<file path="src/rtl/mem_arbiter_2p.sv">
// -----------------------------------------------------------------------------
// mem_arbiter_2p
//
// Two-requester round-robin arbiter and sequencer in front of a 64x8
// single-port memory (registered DOUT, active-low REN, level-sensitive write
// while REN=1 and WEN=0). One requester is granted at a time; the granted
// command is latched, played out on the memory pins, read data is captured,
// and a one-cycle ack is returned to the owner.
//
// Ports:
//   CLK                     clock, rising edge
//   RESET                   asynchronous, active-low reset
//   req0/we0/addr0/wdata0   requester 0 command (req held until ack0)
//   ack0, rdata0            requester 0 completion pulse and read data
//   req1/we1/addr1/wdata1   requester 1 command (req held until ack1)
//   ack1, rdata1            requester 1 completion pulse and read data
//   mem_ren, mem_wen        memory REN / WEN, active-low
//   mem_addr, mem_din       memory ADDR / DIN
//   mem_dout                memory DOUT
//   busy                    high whenever the sequencer is not idle
//   owner                   granted requester id, meaningful while busy=1
//
// Every output is decoded from the state register and the latched command
// fields only, so no request-side input reaches an output combinationally.
// -----------------------------------------------------------------------------
module mem_arbiter_2p #(
  parameter int ADDR_W = 6,
  parameter int DATA_W = 8
) (
  input  logic              CLK,
  input  logic              RESET,
  input  logic              req0,
  input  logic              we0,
  input  logic [ADDR_W-1:0] addr0,
  input  logic [DATA_W-1:0] wdata0,
  output logic              ack0,
  output logic [DATA_W-1:0] rdata0,
  input  logic              req1,
  input  logic              we1,
  input  logic [ADDR_W-1:0] addr1,
  input  logic [DATA_W-1:0] wdata1,
  output logic              ack1,
  output logic [DATA_W-1:0] rdata1,
  output logic              mem_ren,
  output logic              mem_wen,
  output logic [ADDR_W-1:0] mem_addr,
  output logic [DATA_W-1:0] mem_din,
  input  logic [DATA_W-1:0] mem_dout,
  output logic              busy,
  output logic              owner
);

  localparam logic [1:0] IDLE   = 2'b00;
  localparam logic [1:0] ISSUE  = 2'b01;
  localparam logic [1:0] RDWAIT = 2'b10;
  localparam logic [1:0] DONE   = 2'b11;

  logic [1:0]        state;
  logic [1:0]        state_nxt;
  logic              prio;
  logic              winner;
  logic              grant;
  logic              cmd_we;
  logic [ADDR_W-1:0] cmd_addr;
  logic [DATA_W-1:0] cmd_wdata;

  // A lone requester always wins; on a tie the round-robin pointer decides.
  assign grant = (state == IDLE) && (req0 || req1);

  always_comb begin
    // NOTE: assign a default before any conditional update so every path
    // drives the signal and no latch is inferred.
    winner = prio;
    if (req0 && !req1) begin
      winner = 1'b0;
    end else if (req1 && !req0) begin
      winner = 1'b1;
    end
  end

  always_comb begin
    state_nxt = state;
    case (state)
      IDLE:    if (req0 || req1) state_nxt = ISSUE;
      ISSUE:   state_nxt = cmd_we ? DONE : RDWAIT;
      RDWAIT:  state_nxt = DONE;
      default: state_nxt = IDLE;
    endcase
  end

  always_ff @(posedge CLK or negedge RESET) begin
    if (!RESET) begin
      state     <= IDLE;
      prio      <= 1'b0;
      owner     <= 1'b0;
      cmd_we    <= 1'b0;
      cmd_addr  <= '0;
      cmd_wdata <= '0;
      rdata0    <= '0;
      rdata1    <= '0;
    end else begin
      // NOTE: non-blocking assignments make every register sample pre-edge
      // values; this is what lets the RDWAIT capture see mem_dout before the
      // memory clears DOUT on the very same edge.
      state <= state_nxt;

      if (grant) begin
        owner     <= winner;
        cmd_we    <= winner ? we1    : we0;
        cmd_addr  <= winner ? addr1  : addr0;
        cmd_wdata <= winner ? wdata1 : wdata0;
      end

      // Only the owner's read register moves, and only on reads.
      if (state == RDWAIT) begin
        if (owner) rdata1 <= mem_dout;
        else       rdata0 <= mem_dout;
      end

      // Hand priority to the other requester once this transaction retires.
      if (state == DONE) begin
        prio <= ~owner;
      end
    end
  end

  // Memory strobes are asserted only in ISSUE. Address and data follow the
  // latched command, which reset clears, so the pins read 0 out of reset.
  assign mem_ren  = !((state == ISSUE) && !cmd_we);
  assign mem_wen  = !((state == ISSUE) &&  cmd_we);
  assign mem_addr = cmd_addr;
  assign mem_din  = cmd_wdata;

  assign busy = (state != IDLE);
  assign ack0 = (state == DONE) && !owner;
  assign ack1 = (state == DONE) &&  owner;

endmodule

</file>
<file path="config.mk">
export PLATFORM = ihp-sg13g2
export DESIGN_NAME = mem_arbiter_2p
export DESIGN_NICKNAME = d
export VERILOG_FILES = /design/src/rtl/mem_arbiter_2p.sv
export SDC_FILE = /design/constraint.sdc
export NUM_CORES = 1
export LEC_CHECK = 0
export BUFFER_PORTS_ARGS = -buffer_cell sg13g2_buf_4
export CORE_AREA = 24 24 105 108
export CTS_CLUSTER_DIAMETER = 60
export DETAILED_ROUTE_END_ITERATION = 12
export DIE_AREA = 0 0 129 132
export PLACE_DENSITY = 0.8
export SYNTH_ARGS = -nofsm -noshare
export SYNTH_HDL_FRONTEND = slang
export SYNTH_SLANG_ARGS = --single-unit
export TNS_END_PERCENT = 100
</file>
<file path="constraint.sdc">
create_clock -name CLK -period 1.25 [get_ports CLK]
set_clock_uncertainty 0.05 [all_clocks]
set_input_delay 0.125 -clock CLK [delete_from_list [all_inputs] [get_ports CLK]]
set_output_delay 0.125 -clock CLK [all_outputs]
set_load 0.05 [all_outputs]
</file>
==> results.py, run 1 <==
metrics = {
    "power_and_ir_drop": {
        "intPower_mw": 3.60,
        "p_sw_share_pct": 35.9,
        "power.switching_mw": 2.01,
        "clkPwrFrac_pct": 9.7,
        "combPwrFrac_pct": 45.4,
        "seqPwrFrac_pct": 44.9,
        "power_mw": 5.61,
        "leakagePower_nw": 172,
        "max-vdd-ir-drop_v": 0.00656,
        "power_density_nw_per_um2": 1330,
    },
    "clock_tree": {
        "cts_setup_buffers": 0,
        "clockBufferDepth": 2,
        "clk_latency_ns": 0.22,
        "cts_buffers": 9,
        "cts_root_buf": "buf_4",
        "clock-sinks": 35,
        "cts_resized": 0,
        "tritoncts": "done",
        "path_clk_slew_ns": 0.04,
        "h-tree-depth": 3,
    },
    "job": {
        "drv_cap": 0,
    },
    "worst_setup_path": {
        "cpPeakStageDelay_ns": 0.24,
        "crit_chain": "or2_1 > or2_1 > buf_1 > buf_2 > a21oi_1 > a22oi_1",
        "slowest_stage": "dfrbpq_1",
        "crit_required_ns": 1.30,
        "worstSetupStartpointType": "flip-flop",
        "crit_path_max_fanout": 8,
        "worstSetupEndpointType": "flip-flop",
        "worst-setup-path-type": "reg2reg",
        "critPathArrivalTime_ns": 1.17,
        "crit_top_cell": "or2_1",
    },
    "floorplan": {
        "num_tap_cells": 0,
        "rows": 21,
        "die_area_um2": 17000,
        "pin_count": 78,
        "die_h_um": 132,
        "core_um2": 6400,
        "die_w_um": 129,
        "initial_core_util_pct": 46.9,
    },
    "outcome": {
        "run_status": "complete, no violations",
    },
    "sta": {
        "finalSetupViolations": 0,
        "timing.max_slew.rel_slack_pct": 82.5,
        "drv_fanout": 0,
        "worst_pin_slew_ns": 0.440,
        "maxSlewViolCount": 0,
        "max_freq_mhz": 892,
        "rsz0062_at_grt": "false",
        "final_hold_viol_count": 0,
        "worst_slack_ns": 0.129,
        "fin_crit_ns": 1.12,
        "hold_slack_ns": 0.0190,
        "fin_crit_sh_pct": 89.7,
        "tns_ns": 0,
    },
    "layout": {
        "n_antenna_cell": 0,
        "final_cells": 241,
        "final_cell_mix": "buf_4 (86), dfrbpq_1 (35), inv_1 (21), nand2_1 (19), mux2_1 (16)",
        "syn_to_final_growth_pct": 40.5,
        "layout_commonest_cell": "buf_4",
        "drive_above_1_share_pct": 43.6,
        "nFillCells": 319,
        "fin_area_um2": 4210,
        "final_util_pct": 65.8,
        "nNetsFinal": 280,
    },
    "global_route": {
        "grt_usage_pct": 5.70,
        "grt_start_max_net_pins": 9,
        "grt_pass1_wl_um": 10300,
        "grt-ovfl-total": 0,
        "antenna_found_initial": 0,
        "grt_pass1_vias": 1445,
    },
    "place": {
        "gp_congestion": 0.553,
        "dp_hpwl_um": 5830,
        "portBuffers": 77,
        "dp.cells": 226,
        "placed_area_um2": 4040,
        "place_worst_setup_slack_ns": 0.142,
    },
    "drt": {
        "wl_metal4_um": 26,
        "vias": 1273,
        "vias_per_cell": 5.28,
        "dr.pass1.iters": 4,
        "dr.first_iter.drc_count": 50,
        "ant_nets": 0,
        "drc": 0,
        "metal2Wirelength_um": 3400,
        "drt_wl_total_um": 6920,
        "wire_per_inst_um": 28.7,
        "wl_metal3_um": 3490,
    },
    "synthesis": {
        "synth_area_leaders": "dfrbpq_1 (57%), mux2_1 (9.7%), a21oi_2 (6.8%), a22oi_1 (5.4%), nand2_1 (4.6%)",
        "synth_cells": 142,
        "ys_warn_count": 1,
        "syn_avg_cell_area_um2": 21.1,
        "syn-num-nets": 184,
        "yosys.area.top_type": "dfrbpq_1",
        "synth-seq-area-share_pct": 57.2,
        "syn_area_um2": 3000,
        "netlist-cell-type-count": 23,
        "synth_top_area_share_pct": 57.2,
        "yosys_register_bits": 35,
    },
    "min_path": {
        "hold_class": "in2reg",
    },
}
-- layer usage --
metal | vias to the layer above | track usage, % | share of wire, %
Metal1 | 703 | - | -
Metal2 | 566 | 12.7 | 49
Metal3 | 4 | 10.3 | 50
Metal5 | - | 0 | 0
Metal4 | 0 | 0 | 0.38
-- final timing paths --
check,slack (ns),cells after the start,from,end
max in group asynchronous,0.79,2,RESET,rdata1[3]$_DFFE_PN0P_
max,0.13,6,state[0]$_DFFE_PN0P_,mem_din[0]$_DFFE_PN0P_
min reg2reg,0.25,2,mem_din[1]$_DFFE_PN0P_,mem_din[1]$_DFFE_PN0P_
min in group asynchronous,0.06,1,RESET,mem_din[4]$_DFFE_PN0P_
min,0.02,3,addr0[0],mem_addr[0]$_DFFE_PN0P_
max reg2reg,0.13,6,state[0]$_DFFE_PN0P_,mem_din[0]$_DFFE_PN0P_
-- what timing repair did --
| item | in CTS | in global routing |
|---|---|---|
| hold buffers | 0 | 1 |
| endpoints found under the hold margin | 0 | 1 |
| setup endpoints to repair | 0 | 0 |
-- flip-flops by register name, summed over array words and instances (netlist names) --
| name | flops |
|---|---|
| mem_din | 8 |
| prio | 1 |
| state | 2 |
| rdata1 | 8 |
| cmd_we | 1 |
| rdata0 | 8 |
| mem_addr | 6 |
| owner | 1 |
-- area by class of cell --
| type | count | area (um2) | share of cell area [%] |
|---|---|---|---|
| flip-flops and latches | 35 | 1710 | 40.7 |
| repair buffers | 94 | 1270 | 30.2 |
| clock buffers | 9 | 131 | 3.10 |
| multi-input cells | 82 | 982 | 23.3 |
| clock inverters | 5 | 27.2 | 0.646 |
| inverters | 16 | 87.1 | 2.07 |
-- critical path, delay by kind of cell, from the launching register on --
| family | cells | cell delay [ns] |
|---|---|---|
| simple gates | 2 | 0.34 |
| flops | 1 | 0.24 |
| buf+inv | 2 | 0.23 |
| compound gates | 2 | 0.14 |
-- cells in the mapped netlist (all sizes together) --
master	instances
dfrbpq	35
nand2	19
a21oi	16
inv	16
mux2	16
a22oi	15
buf	9
a21o	2
nor2	2
nor2b	2
nor3	2
o21ai	2
or2	2
and3	1
nand2b	1
nand3b	1
xor2	1
-- cells by family after synthesis --
| group | count (synthesis) | synth area share [%] |
|---|---|---|
| XOR/XNOR | 1 | 0.484 |
| AO/OA/AOI/OAI | 35 | 14.3 |
| AND/OR/NAND/NOR | 30 | 8.29 |
| multiplexers | 16 | 9.68 |
| buffers and inverters | 25 | 10.1 |
| flip-flops | 35 | 57.2 |
-- power by group through the flow --
stage / Clock (mW) / Sequential [mW] / Combinational [mW]
after CTS: 0.554 / 2.52 / 2.58
after global routing: 0.603 / 2.58 / 2.69
final: 0.543 / 2.52 / 2.55
after global placement: 0 / 2.53 / 2.55
after detailed placement: 0 / 2.53 / 2.58
after floorplan: 0 / 3.26 / 1.01
Note: power is estimated with default switching activity, not from simulation.
==> run 2, diff against run 1 <==
Settings changed: CORE_AREA 24 24 105 108 to 24 24 108 111, CTS_CLUSTER_SIZE set to 4, DIE_AREA 0 0 129 132 to 0 0 132 135, PLACE_DENSITY 0.8 to 0.78.
Clock period 1.25 ns to 0.9 ns, I/O delays scaled along.
==> results.py, run 2 (synthesized netlist as in run 1, its figures left out) <==
metrics = {
    "sta": {
        "drv_fanout": 0,
        "rsz0062_at_grt": "true",
        "final_hold_viol_count": 0,
        "timing.max_slew.rel_slack_pct": 91.5,
        "worst_slack_ns": -0.0480,
        "fin_crit_ns": 0.948,
        "worst_pin_slew_ns": 0.214,
        "max_freq_mhz": 1050,
        "finalSetupViolations": 15,
        "tns_ns": -0.463,
        "hold_slack_ns": 0.0126,
        "maxSlewViolCount": 0,
        "fin_crit_sh_pct": 105,
    },
    "place": {
        "dp_hpwl_um": 5740,
        "placed_area_um2": 4210,
        "portBuffers": 77,
        "place_worst_setup_slack_ns": -0.0398,
        "gp_congestion": 0.578,
        "dp.cells": 234,
    },
    "global_route": {
        "grt_usage_pct": 6.03,
        "antenna_found_initial": 0,
        "grt_pass1_vias": 1564,
        "grt_start_max_net_pins": 9,
        "grt_pass1_wl_um": 11400,
        "grt-ovfl-total": 0,
    },
    "clock_tree": {
        "cts_root_buf": "buf_4",
        "clockBufferDepth": 2,
        "cts_buffers": 9,
        "path_clk_slew_ns": 0.04,
        "clk_latency_ns": 0.22,
        "h-tree-depth": 3,
        "clock-sinks": 35,
        "tritoncts": "done",
    },
    "power_and_ir_drop": {
        "max-vdd-ir-drop_v": 0.0173,
        "power_mw": 8.45,
        "power_density_nw_per_um2": 1710,
        "leakagePower_nw": 180,
    },
    "outcome": {
        "violations": "setup timing",
        "run_status": "complete, but fails checks",
    },
    "layout": {
        "nNetsFinal": 319,
        "final_util_pct": 70.6,
        "drive_above_1_share_pct": 45.0,
        "n_antenna_cell": 0,
        "fin_area_um2": 4930,
        "final_cell_mix": "buf_4 (87), dfrbpq_1 (32), dlygate4sd3_1 (24), inv_1 (21), buf_1 (17)",
        "syn_to_final_growth_pct": 64.5,
        "nFillCells": 313,
        "final_cells": 282,
        "layout_commonest_cell": "buf_4",
    },
    "floorplan": {
        "die_h_um": 135,
        "core_um2": 6990,
        "rows": 22,
        "initial_core_util_pct": 42.9,
        "die_area_um2": 17800,
        "num_tap_cells": 0,
        "die_w_um": 132,
        "pin_count": 78,
    },
    "worst_setup_path": {
        "crit_required_ns": 0.95,
        "rr_worst_depth": 6,
        "worstSetupEndpointType": "flip-flop",
        "worst-setup-path-type": "reg2reg",
        "worstSetupStartpointType": "flip-flop",
        "crit_path_max_fanout": 7,
        "critPathArrivalTime_ns": 1.00,
    },
    "drt": {
        "dr.pass1.iters": 4,
        "wire_per_inst_um": 27.4,
        "ant_nets": 0,
        "drt_wl_total_um": 7730,
        "dr.first_iter.drc_count": 83,
        "vias_per_cell": 5.33,
        "drc": 0,
        "vias": 1502,
    },
    "min_path": {
        "hold_depth": 3,
        "hold_class": "in2reg",
    },
    "job": {
        "drv_cap": 0,
    },
}
run 2: changes by cell type in the layout (fill, tap and decap cells not counted), moves of 3 or more:
cell	change
nand2_2	+3
dlygate4sd3_1	+23
dfrbpq_1	-3
buf_8	+11
buf_1	+5
nand2_1	-3
dfrbpq_2	+3
run 2: cell type report:
class | instances | area (um2) | area share, %
Clock inverter | 5 | 27.2 | 0.552
Timing Repair Buffer | 133 | 1950 | 39.6
Inverter | 16 | 87.1 | 1.77
Sequential cell | 35 | 1720 | 34.9
Multi-Input combinational cell | 82 | 1000 | 20.3
Clock buffer | 11 | 145 | 2.94
run 2: worst max-delay path, cell delays in order, from the launching register on:
cell,delay (ns)
dfrbpq_2,0.19
or2_2,0.14
or2_1,0.13
buf_4,0.11
buf_1,0.10
a21oi_2,0.06
a22oi_1,0.05
run 2: worst paths after layout:
path | from | to | slack (ns)
setup / recovery | state[1]$_DFFE_PN0P_ | mem_din[4]$_DFFE_PN0P_ | -0.05
hold / removal | wdata1[4] | mem_din[4]$_DFFE_PN0P_ | 0.01
setup reg to reg | state[1]$_DFFE_PN0P_ | mem_din[4]$_DFFE_PN0P_ | -0.05
hold reg to reg | mem_din[1]$_DFFE_PN0P_ | mem_din[1]$_DFFE_PN0P_ | 0.25
max in group asynchronous | RESET | rdata1[6]$_DFFE_PN0P_ | 0.46
min in group asynchronous | RESET | mem_addr[4]$_DFFE_PN0P_ | 0.02
run 2: power breakdown:
group	internal [mW]	switching [mW]
combinational	1.91	2.27
sequential	3.18	0.305
clock	0.407	0.369
run 2: timing repair:
item / in CTS / in global routing
pin swaps: 2 / 2
hold endpoints to repair: 15 / 6
endpoints found under the setup margin: 24 / 28
hold buffers: 18 / 6
setup buffers: 5 / 4
resized for setup: 14 / 3
run 2: per-layer routing:
metal / vias to the layer above / track usage [%] / wire (um)
Metal1: 789 / - / -
Metal2: 678 / 14.9 / 3880
Metal3: 35 / 9.85 / 3680
Metal4: 0 / 0 / 167
Metal5: - / 0 / 0
==> run 3, diff against run 2 <==
==> constraint.sdc (replaced) <==
create_clock -name CLK -period 0.9 [get_ports CLK]
set_clock_uncertainty 0.05 [all_clocks]
set_input_delay 0.135 -clock CLK [delete_from_list [all_inputs] [get_ports CLK]]
set_output_delay 0.135 -clock CLK [all_outputs]
set_load 0.05 [all_outputs]
==> results.py, run 3 (synthesized netlist as in run 1, its figures left out) <==
metrics = {
    "outcome": {
        "run_status": "complete, but fails checks",
        "violations": "setup timing",
    },
    "clock_tree": {
        "clk_latency_ns": 0.22,
        "clockBufferDepth": 2,
        "hold_buffers": 0,
        "cts_root_buf": "buf_4",
        "tritoncts": "done",
        "path_clk_slew_ns": 0.04,
        "h-tree-depth": 3,
        "clock-sinks": 35,
        "cts_buffers": 9,
    },
    "worst_setup_path": {
        "worstSetupEndpointType": "flip-flop",
        "crit_top_cell": "or2_2",
        "crit_chain": "or2_2 > or2_2 > buf_8 > a21oi_2 > a22oi_1",
        "crit_path_max_fanout": 8,
        "slowest_stage": "or2_2",
        "critPathArrivalTime_ns": 1.05,
        "crit_start": "state[1]$_DFFE_PN0P_",
        "crit_end": "mem_addr[5]$_DFFE_PN0P_",
        "critPathTopFamily": "simple AND/OR/NAND/NOR gates",
        "cp_num_cells": 5,
        "crit_required_ns": 0.94,
        "cpPeakStageDelay_ns": 0.23,
        "rrSetupSlack_ns": -0.10,
        "crit_buf_inv": 1,
        "r2r-start": "state[1]$_DFFE_PN0P_",
        "worstSetupStartpointType": "flip-flop",
        "worst-setup-path-type": "reg2reg",
        "r2r-end": "mem_addr[5]$_DFFE_PN0P_",
        "rr_worst_depth": 5,
    },
    "sta": {
        "maxSlewViolCount": 0,
        "final_hold_viol_count": 0,
        "fin_crit_sh_pct": 111,
        "hold_slack_ns": 0.0217,
        "drv_fanout": 0,
        "timing.max_slew.rel_slack_pct": 91.9,
        "worst_pin_slew_ns": 0.204,
        "fin_crit_ns": 1.00,
        "rsz0062_at_grt": "true",
        "finalSetupViolations": 29,
        "worst_slack_ns": -0.101,
        "max_freq_mhz": 999,
    },
    "drt": {
        "wl_metal4_um": 88,
        "vias": 1438,
        "dr.first_iter.drc_count": 70,
        "drc": 0,
        "metal2Wirelength_um": 3670,
        "wire_per_inst_um": 28.0,
        "vias_per_cell": 5.43,
        "drt_wl_total_um": 7430,
        "ant_nets": 0,
        "dr.pass1.iters": 4,
        "wl_metal3_um": 3670,
    },
    "place": {
        "dp_hpwl_um": 6000,
        "gp_congestion": 0.578,
        "dp.cells": 238,
        "place_worst_setup_slack_ns": -0.0587,
        "portBuffers": 77,
    },
    "power_and_ir_drop": {
        "power_density_nw_per_um2": 1840,
        "max-vdd-ir-drop_v": 0.0124,
        "leakagePower_nw": 190,
    },
    "floorplan": {
        "initial_core_util_pct": 42.9,
        "die_h_um": 135,
        "num_tap_cells": 0,
        "rows": 22,
        "die_area_um2": 17800,
        "die_w_um": 132,
        "pin_count": 78,
        "core_um2": 6990,
    },
    "global_route": {
        "grt_pass1_vias": 1589,
        "grt_start_max_net_pins": 9,
        "grt_usage_pct": 5.85,
        "antenna_found_initial": 0,
        "grt_pass1_wl_um": 11100,
        "grt-ovfl-total": 0,
    },
    "layout": {
        "final_util_pct": 66.8,
        "final_cell_mix": "buf_4 (83), dfrbpq_1 (32), buf_1 (24), inv_1 (21)",
        "layout_commonest_cell": "buf_4",
        "n_antenna_cell": 0,
        "drive_above_1_share_pct": 49.4,
        "final_cells": 265,
        "syn_to_final_growth_pct": 55.6,
        "nNetsFinal": 302,
    },
    "min_path": {
        "hold_class": "in2reg",
        "hold_depth": 3,
    },
    "job": {
        "drv_cap": 0,
    },
}
run 3: cell count changes in the layout (fill, tap and decap cells not counted):
cell           before  now
buf_1              17   24
or2_2               1    2
nand2_2             3    4
buf_8              12   15
a21oi_1             2    0
nand2_1            16   15
or2_1               1    0
buf_4              87   83
buf_16              0    1
a21oi_2            14   16
dlygate4sd3_1      24    0
run 3: routing by layer:
layer | global-route usage (%) | part of all wire (%)
Metal2 | 13.8 | 49
Metal3 | 10.0 | 49
Metal4 | 0 | 1.2
Metal5 | 0 | 0
run 3: timing repair:
| action | in CTS | in global routing |
|---|---|---|
| hold endpoints to repair | 0 | 0 |
| pin swaps | 5 | 7 |
| gates resized for setup | 25 | 2 |
| setup endpoints to repair | 33 | 29 |
| setup buffers | 3 | 8 |
run 3: metrics by stage:
stage / power [mW] / TNS [ns] / cell area, um2
floorplan: 5.96 / -2.13 / 3010
global placement: 7.27 / -0.117 / 4220
detailed placement: 7.35 / -0.420 / 4220
CTS: 8.50 / -1.49 / 4570
global route: 9.00 / -2.73 / 4670
finish: 8.59 / -1.65 / 4670
run 3: where the power goes:
group	internal (mW)	switching, mW
combinational	2.00	2.31
sequential	3.18	0.306
clock	0.408	0.378
total	5.59	3.00
run 3: worst min-delay path by stage:
stage | slack (ns) | to | start
after floorplan | 0.18 | cmd_we$_DFFE_PN0P_ | RESET
after global placement | 0.24 | mem_addr[5]$_DFFE_PN0P_ | mem_addr[5]$_DFFE_PN0P_
after detailed placement | 0.24 | mem_addr[3]$_DFFE_PN0P_ | mem_addr[3]$_DFFE_PN0P_
after CTS | 0.02 | mem_addr[0]$_DFFE_PN0P_ | addr0[0]
after global routing | 0.007 | mem_addr[1]$_DFFE_PN0P_ | addr0[1]
final | 0.02 | mem_addr[0]$_DFFE_PN0P_ | addr0[0]
run 3: worst reg2reg max path, stage delays in order (launching register included):
cell      delay (ns)
dfrbpq_2        0.19
or2_2           0.14
or2_2           0.23
buf_8           0.13
a21oi_2         0.07
a22oi_1         0.07
run 3: cell type report:
class	count	area, um2
inverter	16	87.1
multi-input combinational	82	1020
clock buffer	11	145
sequential	35	1720
fill	339	2320
clock inverter	5	27.2
timing repair buffer	116	1670
